`src/rtl/sync_mem_pkg.sv`:
```
// Shared types and helpers for the synchronous-memory stream writer.
package sync_mem_pkg;

    typedef enum logic [1:0] {
        IDLE,
        STREAM,
        CLEAR
    } state_t;

    // Next address with wrap at depth-1; works for non-power-of-two depths.
    function automatic int unsigned wrap_inc(input int unsigned addr, input int unsigned depth);
        return (addr >= depth - 1) ? 0 : addr + 1;
    endfunction

    function automatic int unsigned clamp_len(input int unsigned len, input int unsigned depth);
        return (len > depth) ? depth : len;
    endfunction

endpackage

```
`src/rtl/sync_mem_stream_writer_if.sv`:
```
// Command, stream and memory-write-port signals of the stream writer.
interface sync_mem_stream_writer_if #(
    parameter int unsigned WIDTH = 5,
    parameter int unsigned AW    = 2
);
    logic             START_WRITE;
    logic             START_CLEAR;
    logic [AW-1:0]    START_ADDR;
    logic [AW:0]      LEN;
    logic [WIDTH-1:0] FILL_VALUE;
    logic [WIDTH-1:0] IN_DATA;
    logic             IN_VALID;
    logic             IN_READY;
    logic [WIDTH-1:0] WDATA;
    logic [AW-1:0]    WADDR;
    logic             WEN;
    logic             BUSY;
    logic             DONE;

    modport master (
        output START_WRITE, START_CLEAR, START_ADDR, LEN, FILL_VALUE, IN_DATA, IN_VALID,
        input  IN_READY, WDATA, WADDR, WEN, BUSY, DONE
    );

    modport slave (
        input  START_WRITE, START_CLEAR, START_ADDR, LEN, FILL_VALUE, IN_DATA, IN_VALID,
        output IN_READY, WDATA, WADDR, WEN, BUSY, DONE
    );
endinterface

```
`src/rtl/mem_addr_counter.sv`:
```
// Loadable, enableable counter: up-count wraps at DEPTH-1, down-count flags the last unit.
module mem_addr_counter
    import sync_mem_pkg::*;
#(
    parameter int unsigned W     = 2,
    parameter int unsigned DEPTH = 4,
    parameter bit          DOWN  = 1'b0
) (
    input  logic         clk,
    input  logic         rst_n,
    input  logic         load,
    input  logic [W-1:0] load_val,
    input  logic         en,
    output logic [W-1:0] count,
    output logic         tc
);
    logic [W-1:0] count_next;

    always_comb begin
        count_next = count - W'(1);
        if (!DOWN) begin
            count_next = W'(wrap_inc(32'(count), DEPTH));
        end
    end

    // Up: at the wrap point. Down: one unit left, so the enabled step is the final one.
    assign tc = DOWN ? (count == W'(1)) : (32'(count) == DEPTH - 1);

    always_ff @(posedge clk) begin
        if (!rst_n) begin
            count <= '0;
        end else if (load) begin
            count <= load_val;
        end else if (en) begin
            count <= count_next;
        end
    end
endmodule

```
`src/rtl/sync_mem_stream_writer.sv`:
```
// Write-side controller: streams words to consecutive wrapping addresses or clears the array.
module sync_mem_stream_writer
    import sync_mem_pkg::*;
#(
    parameter int unsigned WIDTH = 5,
    parameter int unsigned DEPTH = 4,
    parameter int unsigned AW    = $clog2(DEPTH)
) (
    input logic                     CLK,
    input logic                     RESETN,
    sync_mem_stream_writer_if.slave bus
);
    state_t           state, next_state;
    logic [AW-1:0]    addr, addr_ld_val, start_addr_ok;
    logic [AW:0]      rem, rem_ld_val;
    logic             addr_tc, rem_tc;
    logic             cnt_load, cnt_en, wr, finish;
    logic [WIDTH-1:0] wr_data, fill_q;
    logic             unused_cnt;

    assign start_addr_ok = (32'(bus.START_ADDR) >= DEPTH) ? '0 : bus.START_ADDR;
    assign unused_cnt    = ^{addr_tc, rem};

    mem_addr_counter #(.W(AW), .DEPTH(DEPTH), .DOWN(1'b0)) u_addr (
        .clk(CLK), .rst_n(RESETN), .load(cnt_load), .load_val(addr_ld_val),
        .en(cnt_en), .count(addr), .tc(addr_tc)
    );

    mem_addr_counter #(.W(AW + 1), .DEPTH(DEPTH), .DOWN(1'b1)) u_rem (
        .clk(CLK), .rst_n(RESETN), .load(cnt_load), .load_val(rem_ld_val),
        .en(cnt_en), .count(rem), .tc(rem_tc)
    );

    always_comb begin
        next_state  = state;
        cnt_load    = 1'b0;
        cnt_en      = 1'b0;
        addr_ld_val = '0;
        rem_ld_val  = '0;
        wr          = 1'b0;
        wr_data     = bus.IN_DATA;
        finish      = 1'b0;
        case (state)
            IDLE: begin
                if (bus.START_CLEAR) begin
                    next_state = CLEAR;
                    cnt_load   = 1'b1;
                    rem_ld_val = (AW + 1)'(DEPTH);
                end else if (bus.START_WRITE) begin
                    if (bus.LEN == '0) begin
                        finish = 1'b1;
                    end else begin
                        next_state  = STREAM;
                        cnt_load    = 1'b1;
                        addr_ld_val = start_addr_ok;
                        rem_ld_val  = (AW + 1)'(clamp_len(32'(bus.LEN), DEPTH));
                    end
                end
            end
            STREAM: begin
                if (bus.IN_VALID) begin
                    wr     = 1'b1;
                    cnt_en = 1'b1;
                    if (rem_tc) begin
                        next_state = IDLE;
                        finish     = 1'b1;
                    end
                end
            end
            CLEAR: begin
                wr      = 1'b1;
                wr_data = fill_q;
                cnt_en  = 1'b1;
                if (rem_tc) begin
                    next_state = IDLE;
                    finish     = 1'b1;
                end
            end
            default: next_state = IDLE;
        endcase
    end

    always_ff @(posedge CLK) begin
        if (!RESETN) begin
            state <= IDLE;
        end else begin
            state <= next_state;
        end
    end

    // DONE and the final WEN come from the same edge that returns the FSM to IDLE.
    always_ff @(posedge CLK) begin
        if (!RESETN) begin
            bus.WEN   <= 1'b0;
            bus.DONE  <= 1'b0;
            bus.WADDR <= '0;
            bus.WDATA <= '0;
            fill_q    <= '0;
        end else begin
            bus.WEN  <= wr;
            bus.DONE <= finish;
            if (wr) begin
                bus.WADDR <= addr;
                bus.WDATA <= wr_data;
            end
            if (state == IDLE && bus.START_CLEAR) begin
                fill_q <= bus.FILL_VALUE;
            end
        end
    end

    assign bus.BUSY     = (state != IDLE);
    assign bus.IN_READY = (state == STREAM);
endmodule

```
`src/flat_wrapper.sv`:
```
// flat-port wrapper written by rule: the top's interface ports become plain ports
module sync_mem_stream_writer_flat import sync_mem_pkg::*;
#(
    parameter int unsigned WIDTH = 5,
    parameter int unsigned DEPTH = 4,
    parameter int unsigned AW    = $clog2(DEPTH)
)
  (CLK, RESETN, bus_START_WRITE, bus_START_CLEAR, bus_START_ADDR, bus_LEN, bus_FILL_VALUE, bus_IN_DATA, bus_IN_VALID, bus_IN_READY, bus_WDATA, bus_WADDR, bus_WEN, bus_BUSY, bus_DONE);
  sync_mem_stream_writer_if #(.WIDTH(WIDTH), .AW(AW)) bus_i ();
  input logic CLK;
  input logic RESETN;
  input wire logic [$bits(bus_i.START_WRITE)-1:0] bus_START_WRITE;
  input wire logic [$bits(bus_i.START_CLEAR)-1:0] bus_START_CLEAR;
  input wire logic [$bits(bus_i.START_ADDR)-1:0] bus_START_ADDR;
  input wire logic [$bits(bus_i.LEN)-1:0] bus_LEN;
  input wire logic [$bits(bus_i.FILL_VALUE)-1:0] bus_FILL_VALUE;
  input wire logic [$bits(bus_i.IN_DATA)-1:0] bus_IN_DATA;
  input wire logic [$bits(bus_i.IN_VALID)-1:0] bus_IN_VALID;
  output wire logic [$bits(bus_i.IN_READY)-1:0] bus_IN_READY;
  output wire logic [$bits(bus_i.WDATA)-1:0] bus_WDATA;
  output wire logic [$bits(bus_i.WADDR)-1:0] bus_WADDR;
  output wire logic [$bits(bus_i.WEN)-1:0] bus_WEN;
  output wire logic [$bits(bus_i.BUSY)-1:0] bus_BUSY;
  output wire logic [$bits(bus_i.DONE)-1:0] bus_DONE;
  assign bus_i.START_WRITE = bus_START_WRITE;
  assign bus_i.START_CLEAR = bus_START_CLEAR;
  assign bus_i.START_ADDR = bus_START_ADDR;
  assign bus_i.LEN = bus_LEN;
  assign bus_i.FILL_VALUE = bus_FILL_VALUE;
  assign bus_i.IN_DATA = bus_IN_DATA;
  assign bus_i.IN_VALID = bus_IN_VALID;
  assign bus_IN_READY = bus_i.IN_READY;
  assign bus_WDATA = bus_i.WDATA;
  assign bus_WADDR = bus_i.WADDR;
  assign bus_WEN = bus_i.WEN;
  assign bus_BUSY = bus_i.BUSY;
  assign bus_DONE = bus_i.DONE;
  sync_mem_stream_writer #(.WIDTH(WIDTH), .DEPTH(DEPTH), .AW(AW)) u_core (.CLK(CLK), .RESETN(RESETN), .bus(bus_i));
endmodule
```
`config.mk`:
```
export PLATFORM = asap7
export DESIGN_NAME = sync_mem_stream_writer_flat
export DESIGN_NICKNAME = d
export VERILOG_FILES = /design/src/rtl/sync_mem_pkg.sv /design/src/rtl/sync_mem_stream_writer_if.sv /design/src/rtl/mem_addr_counter.sv /design/src/rtl/sync_mem_stream_writer.sv /design/src/flat_wrapper.sv
export SDC_FILE = /design/constraint.sdc
export NUM_CORES = 1
export LEC_CHECK = 0
export BUFFER_PORTS_ARGS = -buffer_cell BUFx2_ASAP7_75t_R
export CAP_MARGIN = 15
export CORE_MARGIN = 1.5
export CORE_UTILIZATION = 48
export CORNER = TC
export CTS_CLUSTER_DIAMETER = 25
export CTS_CLUSTER_SIZE = 20
export DETAILED_ROUTE_END_ITERATION = 10
export PLACE_DENSITY = 0.77
export SYNTH_ARGS = -nofsm -noshare
export SYNTH_HDL_FRONTEND = slang
export SYNTH_SLANG_ARGS = --single-unit
```
`constraint.sdc`:
```
# times in ps, capacitances in fF
create_clock -name CLK -period 235 [get_ports CLK]
set_input_delay 0 -clock CLK [delete_from_list [all_inputs] [get_ports CLK]]
set_output_delay 0 -clock CLK [all_outputs]
set_load 1 [all_outputs]
```
==> results of run 1 <==
## path summary, 6_finish.rpt
kind	startpoint	end	slack [ps]	depth (start not counted)
max	u_core.state[0]$_SDFFE_PN0P_	u_core.u_rem.count[0]$_SDFFE_PN0P_	3	5
min reg2reg	u_core.bus.WADDR[0]$_SDFFE_PN0P_	u_core.bus.WADDR[0]$_SDFFE_PN0P_	75	2
max reg2reg	u_core.state[0]$_SDFFE_PN0P_	u_core.u_rem.count[0]$_SDFFE_PN0P_	3	5
min	bus_LEN[0]	u_core.u_rem.count[0]$_SDFFE_PN0P_	5	3
## stage by stage
stage                     cell area, um^2  instances  setup WS [ps]    util
final                               21.40        224          3.410  0.6990
after global routing                21.40        224         -1.567  0.6990
after CTS                           20.91        220         0.6595  0.6829
after detailed placement            19.09        195          1.539  0.6233
after global placement              19.09        195          4.683  0.6233
after floorplan                     15.64        124          5.214       -
## worst min-delay path: stages
cell and delay (ps):
BUFx2_ASAP7_75t_R 18, AO32x1_ASAP7_75t_R 22, OA211x2_ASAP7_75t_R 32
## area by class of cell
| cell class | count | area (um^2) | area share |
|---|---|---|---|
| Tap cell | 40 | 1.166 | 0.05450 |
| Sequential cell | 21 | 6.138 | 0.2868 |
| Multi-Input combinational cell | 79 | 8.281 | 0.3869 |
| Timing Repair Buffer | 61 | 4.651 | 0.2173 |
| Inverter | 19 | 0.8748 | 0.04087 |
| Clock buffer | 4 | 0.2916 | 0.01362 |
## sequential cells by signal (all words and copies together) (netlist names)
register and count:
u_core.u_rem.count 3, u_core.u_addr.count 2, u_core.state 2, u_core.bus.WADDR 2, u_core.bus.WEN 1, u_core.bus.WDATA 5
u_core.bus.DONE 1, u_core.fill_q 5
## report_power, final
group | total, W | switching, W | internal, W
clock | 0.0000497 | 0.0000323 | 0.0000174
combinational | 0.000105 | 0.0000443 | 0.0000607
sequential | 0.000137 | 0.0000109 | 0.000126
total | 0.000292 | 0.0000874 | 0.000204
## placed cells by master (no fill, tap or decap)
cell type / netlist / routed
BUFx2_ASAP7_75t_R: 4 / 55
DFFHQNx1_ASAP7_75t_R: 21 / 20
INVx1_ASAP7_75t_R: 18 / 18
OA211x2_ASAP7_75t_R: 17 / 17
NAND2x1_ASAP7_75t_R: 13 / 12
AO21x1_ASAP7_75t_R: 11 / 11
NOR2x1_ASAP7_75t_R: 10 / 10
BUFx3_ASAP7_75t_R: 0 / 9
AO32x1_ASAP7_75t_R: 5 / 5
AND3x1_ASAP7_75t_R: 4 / 4
NAND2x2_ASAP7_75t_R: 2 / 3
AND2x2_ASAP7_75t_R: 3 / 3
OA21x2_ASAP7_75t_R: 3 / 3
INVx4_ASAP7_75t_R: 1 / 1
AO221x2_ASAP7_75t_R: 1 / 1
OR3x2_ASAP7_75t_R: 1 / 1
AND2x6_ASAP7_75t_R: 0 / 1
OR2x2_ASAP7_75t_R: 1 / 1
OR3x1_ASAP7_75t_R: 1 / 1
AO22x1_ASAP7_75t_R: 1 / 1
XNOR2x2_ASAP7_75t_R: 1 / 1
AO221x1_ASAP7_75t_R: 1 / 1
XOR2x2_ASAP7_75t_R: 1 / 1
AOI21x1_ASAP7_75t_R: 1 / 1
AND2x4_ASAP7_75t_R: 1 / 1
BUFx6f_ASAP7_75t_R: 2 / 1
DFFHQNx2_ASAP7_75t_R: 0 / 1
## kinds of logic after synthesis
| kind of cell | share of synthesized area |
|---|---|
| AO/OA/AOI/OAI | 0.2808 |
| buffers and inverters | 0.09328 |
| XOR/XNOR | 0.02052 |
| AND/OR/NAND/NOR | 0.2136 |
| flip-flops | 0.3918 |
## timing repair
item                                    in CTS  in global routing
endpoints found under the setup margin       0                  5
gates resized for setup                      0                  2
endpoints found under the hold margin       15                  0
setup buffers                                0                  3
hold buffers                                21                  0
## layer usage
metal  share of wire  wire length [um]  GRT usage  up-vias
M1                 -                 -          -      545
M2              0.36               116     0.1081      681
M3              0.49               159     0.1079       91
M4             0.086                28    0.01598       26
M5             0.062                20    0.02110        0
M6                 0                 0          0        0
M7                 0                 0          0        -
==> impl_results.rst, run 1 <==
.. list-table::
   :header-rows: 1

   * - Metric
     - Value
   * - Required time reported for the critical path endpoint
     - 283 ps
   * - Share of post-route cells with drive strength above 1
     - 0.5435
   * - Seq/Total Area, Yosys
     - 0.3918
   * - Combined area of all synthesized cells
     - 15.63 um^2
   * - Number of inserted filler cells in the final layout
     - 168
   * - Post-route total power
     - 0.0002916 W
   * - Number of clock sinks
     - 21
   * - Worst Setup Start Kind
     - register
   * - Pre-antenna DRT Iters
     - 4
   * - CP Cell Sequence
     - BUFx3 > NAND2x2 > AO221x2 > AO32x1 > OA211x2
   * - Power per standard cell area
     - 13620 mW/mm^2
   * - Slowest CP cell
     - DFFHQNx1_ASAP7_75t_R
   * - Signed area change from the synthesized netlist to the final layout
     - 36.94%
   * - Most instantiated library cell after synthesis
     - DFFHQNx1_ASAP7_75t_R
   * - Clk slew on worst S/H paths
     - 38 ps
   * - Share of the clock period used by the worst path after layout
     - 0.9855
   * - Clock tree from TritonCTS
     - built
   * - Gate Count Post-Synth
     - 124
   * - Actual slew at the worst max-slew pin
     - 60.96 ps
   * - Global route overflow
     - 0
   * - Nets
     - 205
   * - Die area
     - 75.79 um^2
   * - Crit path capture type
     - register
   * - All-layer global routing usage
     - 0.05225
   * - Leading post-synthesis cells by cell area
     - DFFHQNx1_ASAP7_75t_R, OA211x2_ASAP7_75t_R, NAND2x1_ASAP7_75t_R
   * - Worst min-delay path category
     - in -> reg
   * - Root buffer cell
     - BUFx2_ASAP7_75t_R
   * - Run status
     - finished clean
   * - DRC
     - 0
   * - Crit path arrival time
     - 280 ps
   * - CTS HTree Levels
     - 1
   * - Floorplan core area
     - 30.62 um^2
   * - Setup repair after global routing missed its margin
     - yes
   * - Yosys Warn Count
     - 1
   * - Max_slew headroom
     - 0.8095
   * - Cell taking the most area after synthesis
     - DFFHQNx1_ASAP7_75t_R
   * - Number of nets still failing antenna checks after routing
     - 0
   * - Max-capacitance violation count
     - 0
   * - Total CTS buffers
     - 3
   * - Post-synthesis cell type count
     - 24
   * - Post-synth net total
     - 144
   * - Final worst path period need
     - 231.6 ps
   * - Routability cong.
     - 0.4957
   * - Dpl hpwl
     - 239.3 um
   * - Hold violation count in the final report
     - 0
   * - First-pass GRT wire length
     - 538 um
   * - Routed via count
     - 1343
   * - Largest net degree at the start of global routing
     - 22
   * - Most common flop cell mapped by yosys
     - DFFHQNx1_ASAP7_75t_R
   * - Row Count
     - 20
   * - Die height
     - 8.706 um
   * - Number of register bits inferred by synthesis
     - 21
   * - VDD IR max
     - 8.950 mV
   * - # IOs
     - 31
   * - Sum Neg Setup Slack
     - 0 ps
   * - Clock tree skew after final layout
     - 5.337 ps
   * - P_leak
     - 18.24 nW
   * - Post-synth ARST share
     - 0
   * - Crit-path leading delay family
     - compound AO/OA/AOI/OAI gates
   * - Total wire length
     - 325 um
   * - DIE WIDTH
     - 8.706 um
   * - Avg WL per Cell
     - 1.451 um
   * - List of most frequent post-synthesis cells
     - DFFHQNx1_ASAP7_75t_R, INVx1_ASAP7_75t_R, OA211x2_ASAP7_75t_R, NAND2x1_ASAP7_75t_R, AO21x1_ASAP7_75t_R
   * - Critical path type
     - reg -> reg
   * - Count of input and output buffers
     - 30
   * - Final setup violating endpoints
     - 0
   * - Highest cell delay on the worst timing path
     - 75 ps
   * - Total count of max-transition violations in the final report
     - 0
   * - Maximum frequency from static timing analysis
     - 4.318 GHz
   * - Clock Latency Late Sink
     - 48 ps
   * - Effective utilization at floorplan
     - 0.5105
   * - Buffer and inverter count on the worst path
     - 1
   * - Crit Path Max Fanout
     - 7
   * - Proportion of netlist area held by the largest area contributor
     - 0.3918
   * - Via count of the first global-routing pass
     - 1272
   * - Number of antenna repair diodes
     - 0
   * - Maximum number of buffers from clock root to sink
     - 2
   * - Min Hold Slack
     - 5.481 ps
   * - Mean area per synthesized cell
     - 0.1260 um^2
   * - First-iteration detailed-routing DRC count
     - 26
   * - Number of vias per cell
     - 5.996
(Power assumes the default switching activity.)
==> inputs of run 2 (changes only) <==
CORE_MARGIN = 0.5   (was 1.5)
==> run 2 against run 1 <==
Compared with the run above:
- the run now ends with setup timing unresolved
- maximum frequency is 3.5% lower
- clock power is 83% higher
- wire length shrank 3.7%
- register-to-register slack lost 8 ps
- sequential power about the same
- via count shrank 2.2%
- core utilization is 0.77 points higher
- clock-buffer cell count did not move
- global-route usage increased by 3.9 points
- critical path depth is the same
==> impl_results.rst, run 2 (synthesis results as in run 1) <==
.. list-table::
   :header-rows: 1

   * - Metric
     - Value
   * - Maximum frequency from static timing analysis
     - 4.166 GHz (-3.5%)
   * - Root buffer cell
     - BUFx2_ASAP7_75t_R
   * - Via count of the first global-routing pass
     - 1272 (unchanged)
   * - Worst min-delay path category
     - in -> reg
   * - DIE WIDTH
     - 6.706 um (-23%)
   * - Die area
     - 44.97 um^2 (-41%)
   * - Routed via count
     - 1314 (-2.2%)
   * - # IOs
     - 31 (unchanged)
   * - Post-route total power
     - 0.0003308 W (+13%)
   * - Clock Latency Late Sink
     - 49 ps (about the same)
   * - Beginning of the worst hold path
     - bus_LEN[0]
   * - Floorplan core area
     - 30.33 um^2 (-0.95%)
   * - Routability cong.
     - 0.5009 (+1.0%)
   * - Worst reg2reg path endpoint
     - u_core.u_rem.count[2]$_SDFFE_PN0P_
   * - Number of nets still failing antenna checks after routing
     - 0 (unchanged)
   * - Smallest setup slack after layout
     - -5.013 ps (-8.423 ps)
   * - CTS HTree Levels
     - 1 (unchanged)
   * - Hold violation count in the final report
     - 0 (unchanged)
   * - Worst setup slack for register-to-register paths
     - -5 ps (-8 ps)
   * - Number of inserted filler cells in the final layout
     - 164 (-2.4%)
   * - Largest net degree at the start of global routing
     - 20 (-9.1%)
   * - Required time reported for the critical path endpoint
     - 285 ps (+2 ps)
   * - Run status
     - complete, but fails checks
   * - Post-Place Cells
     - 194 (-0.51%)
   * - Avg WL per Cell
     - 1.416 um (-2.4%)
   * - Share of total power in sequential cells
     - 0.415 (-0.054)
   * - DRC
     - 0 (unchanged)
   * - Net Sw Power
     - 0.00009130 W (+4.4%)
   * - Worst Setup Start Kind
     - register
   * - Pre-antenna DRT Iters
     - 3 (-1)
   * - Reg2Reg Launch Point
     - u_core.state[1]$_SDFFE_PN0P_
   * - Total CTS buffers
     - 3 (unchanged)
   * - Total count of max-transition violations in the final report
     - 0 (unchanged)
   * - Total cell area at the placement stage
     - 19.00 um^2 (-0.46%)
   * - Dpl hpwl
     - 213.4 um (-11%)
   * - Net switching share of the total power
     - 0.2760 (-0.02389)
   * - Final setup violating endpoints
     - 2 (+2)
   * - All-layer global routing usage
     - 0.09173 (+0.03948)
   * - Number of antenna repair diodes
     - 0 (unchanged)
   * - Maximum number of buffers from clock root to sink
     - 2 (unchanged)
   * - VDD IR max
     - 11.76 mV (+31%)
   * - Nets
     - 202 (-1.5%)
   * - Actual slew at the worst max-slew pin
     - 56.37 ps (-4.598 ps)
   * - Total wire length
     - 313 um (-3.7%)
   * - Logic gate share of total power
     - 0.310 (-0.050)
   * - Final worst path period need
     - 240.0 ps (+8.423 ps)
   * - First-pass GRT wire length
     - 518 um (-3.7%)
   * - Setup repair after global routing missed its margin
     - yes
   * - Violations in the final reports
     - setup timing
   * - Clock tree skew after final layout
     - 4.825 ps (-0.5112 ps)
   * - Die height
     - 6.706 um (-23%)
   * - Max-capacitance violation count
     - 0 (unchanged)
   * - End point of the most critical hold path
     - u_core.u_rem.count[0]$_SDFFE_PN0P_
   * - Cell-internal power
     - 0.0002395 W (+17%)
   * - Number of clock sinks
     - 21 (unchanged)
   * - Power per standard cell area
     - 15440 mW/mm^2 (+13%)
   * - First-iteration detailed-routing DRC count
     - 38 (+46%)
   * - Row Count
     - 20 (unchanged)
   * - Critical path type
     - reg -> reg
   * - Commonest non-fill, non-tap cell in the layout
     - BUFx2_ASAP7_75t_R
   * - Global route overflow
     - 0 (unchanged)
   * - Crit path capture type
     - register
   * - Count of input and output buffers
     - 30 (unchanged)
   * - Commonest cells after routing, fill and taps aside
     - BUFx2_ASAP7_75t_R, DFFHQNx1_ASAP7_75t_R, INVx1_ASAP7_75t_R
   * - Share of post-route cells with drive strength above 1
     - 0.5414 (-0.002042)
   * - Registers with the most flip-flops
     - u_core.bus.WDATA (5), u_core.fill_q (5), u_core.u_rem.count (3)
   * - Share of the clock period used by the worst path after layout
     - 1.021 (+0.03584)
   * - Number of cells on the worst reg-to-reg path
     - 5 (unchanged)
   * - P_leak
     - 18.27 nW (+0.16%)
   * - Signed area change from the synthesized netlist to the final layout
     - 37.12%
   * - Final Cell Area
     - 21.43 um^2 (+0.14%)
   * - Crit path arrival time
     - 290 ps (+10 ps)
   * - Crit Path Max Fanout
     - 7 (unchanged)
   * - Finished Layout Cells
     - 221 (-1.3%)
   * - Clock tree from TritonCTS
     - built
   * - Number of vias per cell
     - 5.946 (-0.83%)
   * - Effective utilization at floorplan
     - 0.5154 (+0.004915)
   * - Clk slew on worst S/H paths
     - 41 ps (+3 ps)
   * - Cell count of the worst hold path
     - 3 (unchanged)
   * - Share of total power in the clock network
     - 0.275 (+0.105)
   * - Max_slew headroom
     - 0.8239 (+0.01437)
==> run 2: cell type report <==
| class | count | area (um^2) | area share |
|---|---|---|---|
| multi-input combinational | 79 | 8.209 | 0.3830 |
| sequential | 21 | 6.138 | 0.2864 |
| timing repair buffer | 58 | 4.389 | 0.2048 |
| tap | 40 | 1.166 | 0.05442 |
| inverter | 19 | 0.8748 | 0.04082 |
| clock buffer | 4 | 0.6561 | 0.03061 |
==> run 2: power groups by stage <==
stage | clock [W] | sequential, W | combinational (W)
2_1_floorplan | 0 | 0.000140 | 0.0000733
3_3_place_gp | 0 | 0.000142 | 0.0000922
3_5_place_dp | 0 | 0.000142 | 0.0000929
4_1_cts | 0.0000911 | 0.000137 | 0.000100
5_1_grt | 0.0000939 | 0.000138 | 0.000107
6_report | 0.0000910 | 0.000137 | 0.000102
==> run 2: per-layer routing <==
metal  global-route usage  wire (um)  up-vias
M7                      0          0        -
M6                      0          0        0
M5                0.03596         16        0
M4                0.02043         32       28
M3                 0.1836        151      101
M2                 0.2101        113      646
M1                      -          -      539
==> run 2: how the worst max path moves through the flow <==
stage / end / cells past startpoint / start / slack (ps)
global placement: u_core.u_addr.count[1]$_SDFFE_PN0P_ / 5 / u_core.state[1]$_SDFFE_PN0P_ / 1
global route: u_core.u_rem.count[2]$_SDFFE_PN0P_ / 5 / u_core.state[1]$_SDFFE_PN0P_ / -7
finish: u_core.u_rem.count[2]$_SDFFE_PN0P_ / 5 / u_core.state[1]$_SDFFE_PN0P_ / -5
CTS: u_core.u_rem.count[2]$_SDFFE_PN0P_ / 5 / u_core.state[1]$_SDFFE_PN0P_ / -2
detailed placement: u_core.u_rem.count[2]$_SDFFE_PN0P_ / 5 / u_core.state[1]$_SDFFE_PN0P_ / -3
floorplan: u_core.bus.WDATA[3]$_SDFFE_PN0P_ / 6 / u_core.state[1]$_SDFFE_PN0P_ / 5
==> run 2: through the flow <==
stage	hold WS [ps]	TNS, ps	setup slack (ps)	util
floorplan	5.080	0	5.214	-
global placement	35.71	0	1.114	0.6264
detailed placement	35.92	-12.65	-3.010	0.6264
CTS	4.307	-1.942	-1.794	0.7014
global route	1.937	-16.51	-6.674	0.7067
finish	4.332	-5.532	-5.013	0.7067
==> run 2: what timing repair did <==
action,in CTS,in global routing
gates cloned,1,0
hold buffers,21,0
setup buffers,0,1
gates resized for setup,0,2
endpoints found under the hold margin,15,0
pin swaps,0,2
endpoints found under the setup margin,5,5
==> run 2: critical path, stage by stage (launching register included) <==
cell	delay, ps
DFFHQNx2_ASAP7_75t_R	78
INVx4_ASAP7_75t_R	14
OR3x2_ASAP7_75t_R	48
AND2x4_ASAP7_75t_R	31
AO221x1_ASAP7_75t_R	33
OA211x2_ASAP7_75t_R	35
==> inputs of run 3 (changes only) <==
ABC_AREA = 1   (was not set)
CORE_UTILIZATION = 49   (was 48)
CTS_CLUSTER_DIAMETER = 8   (was 25)
==> run 3 against run 2 <==
Compared with the run above:
- the flow now finishes without violations
- via count shrank 1.4%
- core utilization shrank 3.8 points
- register-to-register slack gained 16 ps
- sequential power is essentially flat
- synthesized cell count grew 13%
- cell count grew 10%
- clock skew shrank 1.1 ps
- maximum frequency grew 7.1%
- flip-flop and latch count is the same
- sequential share of layout area shrank 2.7 points
- critical path type unchanged
- critical endpoint is now u_core.u_addr.count[1]$_SDFFE_PN0P_
- largest cell class unchanged
==> impl_results.rst, run 3 <==
.. list-table::
   :header-rows: 1

   * - Metric
     - Value
   * - Clk slew on worst S/H paths
     - 40 ps (about the same)
   * - Required time reported for the critical path endpoint
     - 272 ps (-13 ps)
   * - Crit path arrival time
     - 261 ps (-29 ps)
   * - Die area
     - 48.79 um^2 (+8.5%)
   * - Setup repair after global routing missed its margin
     - no
   * - Power per standard cell area
     - 15310 mW/mm^2 (-0.84%)
   * - First-iteration detailed-routing DRC count
     - 17 (-55%)
   * - Yosys Warn Count
     - 1 (unchanged)
   * - Reg2Reg Launch Point
     - u_core.state[0]$_SDFFE_PN0P_
   * - Clock tree skew after final layout
     - 3.721 ps (-1.104 ps)
   * - Root buffer cell
     - BUFx2_ASAP7_75t_R
   * - Post-synthesis cell type count
     - 23 (-4.2%)
   * - Post-cts sizing count
     - 0 (unchanged)
   * - Proportion of netlist area held by the largest area contributor
     - 0.3488 (-0.04295)
   * - Worst reg2reg path endpoint
     - u_core.u_addr.count[1]$_SDFFE_PN0P_
   * - Run status
     - finished clean
   * - Final worst path period need
     - 224.1 ps (-15.93 ps)
   * - Nets
     - 220 (+8.9%)
   * - List of most frequent post-synthesis cells
     - DFFHQNx1_ASAP7_75t_R, INVx1_ASAP7_75t_R, NOR2x1_ASAP7_75t_R, OAI21x1_ASAP7_75t_R, NAND2x1_ASAP7_75t_R
   * - Combined flip-flop and latch cell area
     - 6.124 um^2 (-0.24%)
   * - Number of cells on the worst reg-to-reg path
     - 7 (+2)
   * - # Post-CTS Setup Buffers
     - 0 (unchanged)
   * - Max-capacitance violation count
     - 0 (unchanged)
   * - Count of input and output buffers
     - 30 (unchanged)
   * - Number of nets still failing antenna checks after routing
     - 0 (unchanged)
   * - Sum Neg Setup Slack
     - 0 ps (+5.532 ps)
   * - Number of antenna repair diodes
     - 0 (unchanged)
   * - Avg WL per Cell
     - 1.165 um (-18%)
   * - Largest net degree at the start of global routing
     - 21 (+5.0%)
   * - Worst setup slack for register-to-register paths
     - 11 ps (+16 ps)
   * - Row Count
     - 22 (+10%)
   * - Cell count of the worst hold path
     - 5 (+2)
   * - Gate Count Post-Synth
     - 140 (+13%)
   * - Die height
     - 6.985 um (+4.2%)
   * - Signed area change from the synthesized netlist to the final layout
     - 34.39%
   * - Crit-path leading delay family
     - flip-flops
   * - Share of the clock period used by the worst path after layout
     - 0.9536 (-0.06778)
   * - Floorplan core area
     - 35.28 um^2 (+16%)
   * - Buffer and inverter count on the worst path
     - 2 (+1)
   * - Beginning of the worst hold path
     - bus_IN_DATA[0]
   * - Clock Latency Late Sink
     - 49 ps (about the same)
   * - Pre-antenna DRT Iters
     - 2 (-1)
   * - XOR/XNOR share of the synthesized area
     - 0.02741 (+0.006886)
   * - Simple-gate area share of the yosys netlist
     - 0.2683 (+0.05465)
   * - Critical path type
     - reg -> reg
   * - Mean area per synthesized cell
     - 0.1254 um^2 (-0.53%)
   * - Post-synth ARST share
     - 0 (unchanged)
   * - Number of clock sinks
     - 21 (unchanged)
   * - Highest cell delay on the worst timing path
     - 65 ps (-13 ps)
   * - All-layer global routing usage
     - 0.08026 (-0.01147)
   * - End point of the most critical hold path
     - u_core.bus.WDATA[0]$_SDFFE_PN0P_
   * - Footprint of the multi-input gates
     - 9.652 um^2 (+18%)
   * - Leading post-synthesis cells by cell area
     - DFFHQNx1_ASAP7_75t_R, NOR2x1_ASAP7_75t_R, OAI21x1_ASAP7_75t_R
   * - Effective utilization at floorplan
     - 0.4975 (-0.01789)
   * - Worst Setup Start Kind
     - register
   * - CTS HTree Levels
     - 1 (unchanged)
   * - Most common flop cell mapped by yosys
     - DFFHQNx1_ASAP7_75t_R
   * - Registers with the most flip-flops
     - u_core.bus.WDATA (5), u_core.fill_q (5), u_core.u_rem.count (3)
   * - Number of inserted filler cells in the final layout
     - 193 (+18%)
   * - Placement Setup Slack
     - 13.51 ps (+16.52 ps)
   * - Post-synthesis adder-cell area fraction
     - 0 (unchanged)
   * - Most instantiated library cell after synthesis
     - DFFHQNx1_ASAP7_75t_R
   * - VDD IR max
     - 5.550 mV (-53%)
   * - Share of post-route cells with drive strength above 1
     - 0.4472 (-0.09420)
   * - Global route overflow
     - 0 (unchanged)
   * - Actual slew at the worst max-slew pin
     - 95.61 ps (+39.24 ps)
   * - Commonest cells after routing, fill and taps aside
     - BUFx2_ASAP7_75t_R, DFFHQNx1_ASAP7_75t_R, INVx1_ASAP7_75t_R
   * - Total count of max-transition violations in the final report
     - 0 (unchanged)
   * - Final setup violating endpoints
     - 0 (-2)
   * - Seq/Total Area, Yosys
     - 0.3488 (-0.04295)
   * - Hold violation count in the final report
     - 0 (unchanged)
   * - Routed via count
     - 1296 (-1.4%)
   * - Combined area of all synthesized cells
     - 17.55 um^2 (+12%)
   * - Number of vias per cell
     - 5.333 (-10%)
   * - Compound-gate portion of the synthesized area
     - 0.2542 (-0.02663)
   * - Smallest setup slack after layout
     - 10.92 ps (+15.93 ps)
   * - Clock tree from TritonCTS
     - built
   * - Post-synth net total
     - 160 (+11%)
   * - Total CTS buffers
     - 3 (unchanged)
   * - Dpl hpwl
     - 219.6 um (+2.9%)
   * - First-pass GRT wire length
     - 506 um (-2.3%)
   * - CP Cell Sequence
     - BUFx3 > NAND3x1 > OAI21x1 > BUFx3 > NOR2x1 > NOR3x1 > NOR2x1
   * - Slowest CP cell
     - DFFHQNx1_ASAP7_75t_R
   * - P_leak
     - 18.99 nW (+3.9%)
   * - Max_slew headroom
     - 0.7012 (-0.1226)
   * - DRC
     - 0 (unchanged)
   * - Commonest non-fill, non-tap cell in the layout
     - BUFx2_ASAP7_75t_R
   * - Cell taking the most area after synthesis
     - DFFHQNx1_ASAP7_75t_R
   * - Total wire length
     - 283 um (-9.6%)
   * - Crit path capture type
     - register
   * - Routability cong.
     - 0.4745 (-5.3%)
   * - DIE WIDTH
     - 6.985 um (+4.2%)
   * - Main combinational cell family by area after synthesis
     - simple AND/OR/NAND/NOR gates
   * - Number of register bits inferred by synthesis
     - 21 (unchanged)
   * - Maximum number of buffers from clock root to sink
     - 2 (unchanged)
   * - Via count of the first global-routing pass
     - 1342 (+5.5%)
   * - Maximum frequency from static timing analysis
     - 4.463 GHz (+7.1%)
   * - # IOs
     - 31 (unchanged)
   * - Crit Path Max Fanout
     - 6 (-1)
   * - Worst min-delay path category
     - in -> reg
-- run 3: final cells by class --
type / instances / share of cell area
multi-input cells: 89 / 0.4091
flip-flops and latches: 21 / 0.2596
repair buffers: 62 / 0.2015
well taps: 44 / 0.05439
inverters: 23 / 0.04759
clock buffers: 4 / 0.02781
-- run 3: metrics by stage --
step                        util  std cells   power, W  area [um^2]  hold WS, ps
after floorplan                -        140  0.0002424        17.55        7.129
after global placement    0.6004        215  0.0002674        21.18        35.91
after detailed placement  0.6004        215  0.0002689        21.18        36.15
after CTS                 0.6686        243  0.0003633        23.59        2.583
after global routing      0.6686        243  0.0003731        23.59        2.424
final                     0.6686        243  0.0003611        23.59        3.491
-- run 3: cells by family after synthesis --
family	Yosys count
and+or+nand+nor	46
DFF	21
AOI/OAI and AO/OA	40
xor gates and xnor gates	3
buffers and inverters	30
-- run 3: what timing repair did --
item                                    4_1_cts  5_1_grt
endpoints found under the hold margin        16        0
endpoints found under the setup margin        0        0
hold buffers                                 24        0
-- run 3: worst max path at each step --
stage,to,startpoint,cells after the start
after floorplan,u_core.u_addr.count[0]$_SDFFE_PN0P_,u_core.state[1]$_SDFFE_PN0P_,6
after global placement,u_core.u_rem.count[1]$_SDFFE_PN0P_,u_core.state[0]$_SDFFE_PN0P_,7
final,u_core.u_addr.count[1]$_SDFFE_PN0P_,u_core.state[0]$_SDFFE_PN0P_,7
after detailed placement,u_core.u_addr.count[1]$_SDFFE_PN0P_,u_core.state[0]$_SDFFE_PN0P_,7
after global routing,u_core.u_addr.count[1]$_SDFFE_PN0P_,u_core.state[0]$_SDFFE_PN0P_,7
after CTS,u_core.u_addr.count[1]$_SDFFE_PN0P_,u_core.state[0]$_SDFFE_PN0P_,7
-- run 3: layer usage --
layer	track usage	up-vias	wire length (um)
M6	0	0	0
M7	0	-	0
M5	0.02720	0	11
M1	-	564	-
M4	0.03069	23	20
M2	0.1676	653	112
M3	0.1661	56	139
-- run 3: worst register-to-register path, stage by stage (launching register included) --
cell                  delay (ps)
DFFHQNx1_ASAP7_75t_R          65
BUFx3_ASAP7_75t_R             30
NAND3x1_ASAP7_75t_R           20
OAI21x1_ASAP7_75t_R           22
BUFx3_ASAP7_75t_R             30
NOR2x1_ASAP7_75t_R            16
NOR3x1_ASAP7_75t_R            18
NOR2x1_ASAP7_75t_R            13
-- run 3: power breakdown --
group	total [W]	internal (W)	switching, W
Clock	0.0000910	0.0000553	0.0000356
Sequential	0.000139	0.000128	0.0000111
Combinational	0.000131	0.0000625	0.0000683
Total	0.000361	0.000246	0.000115
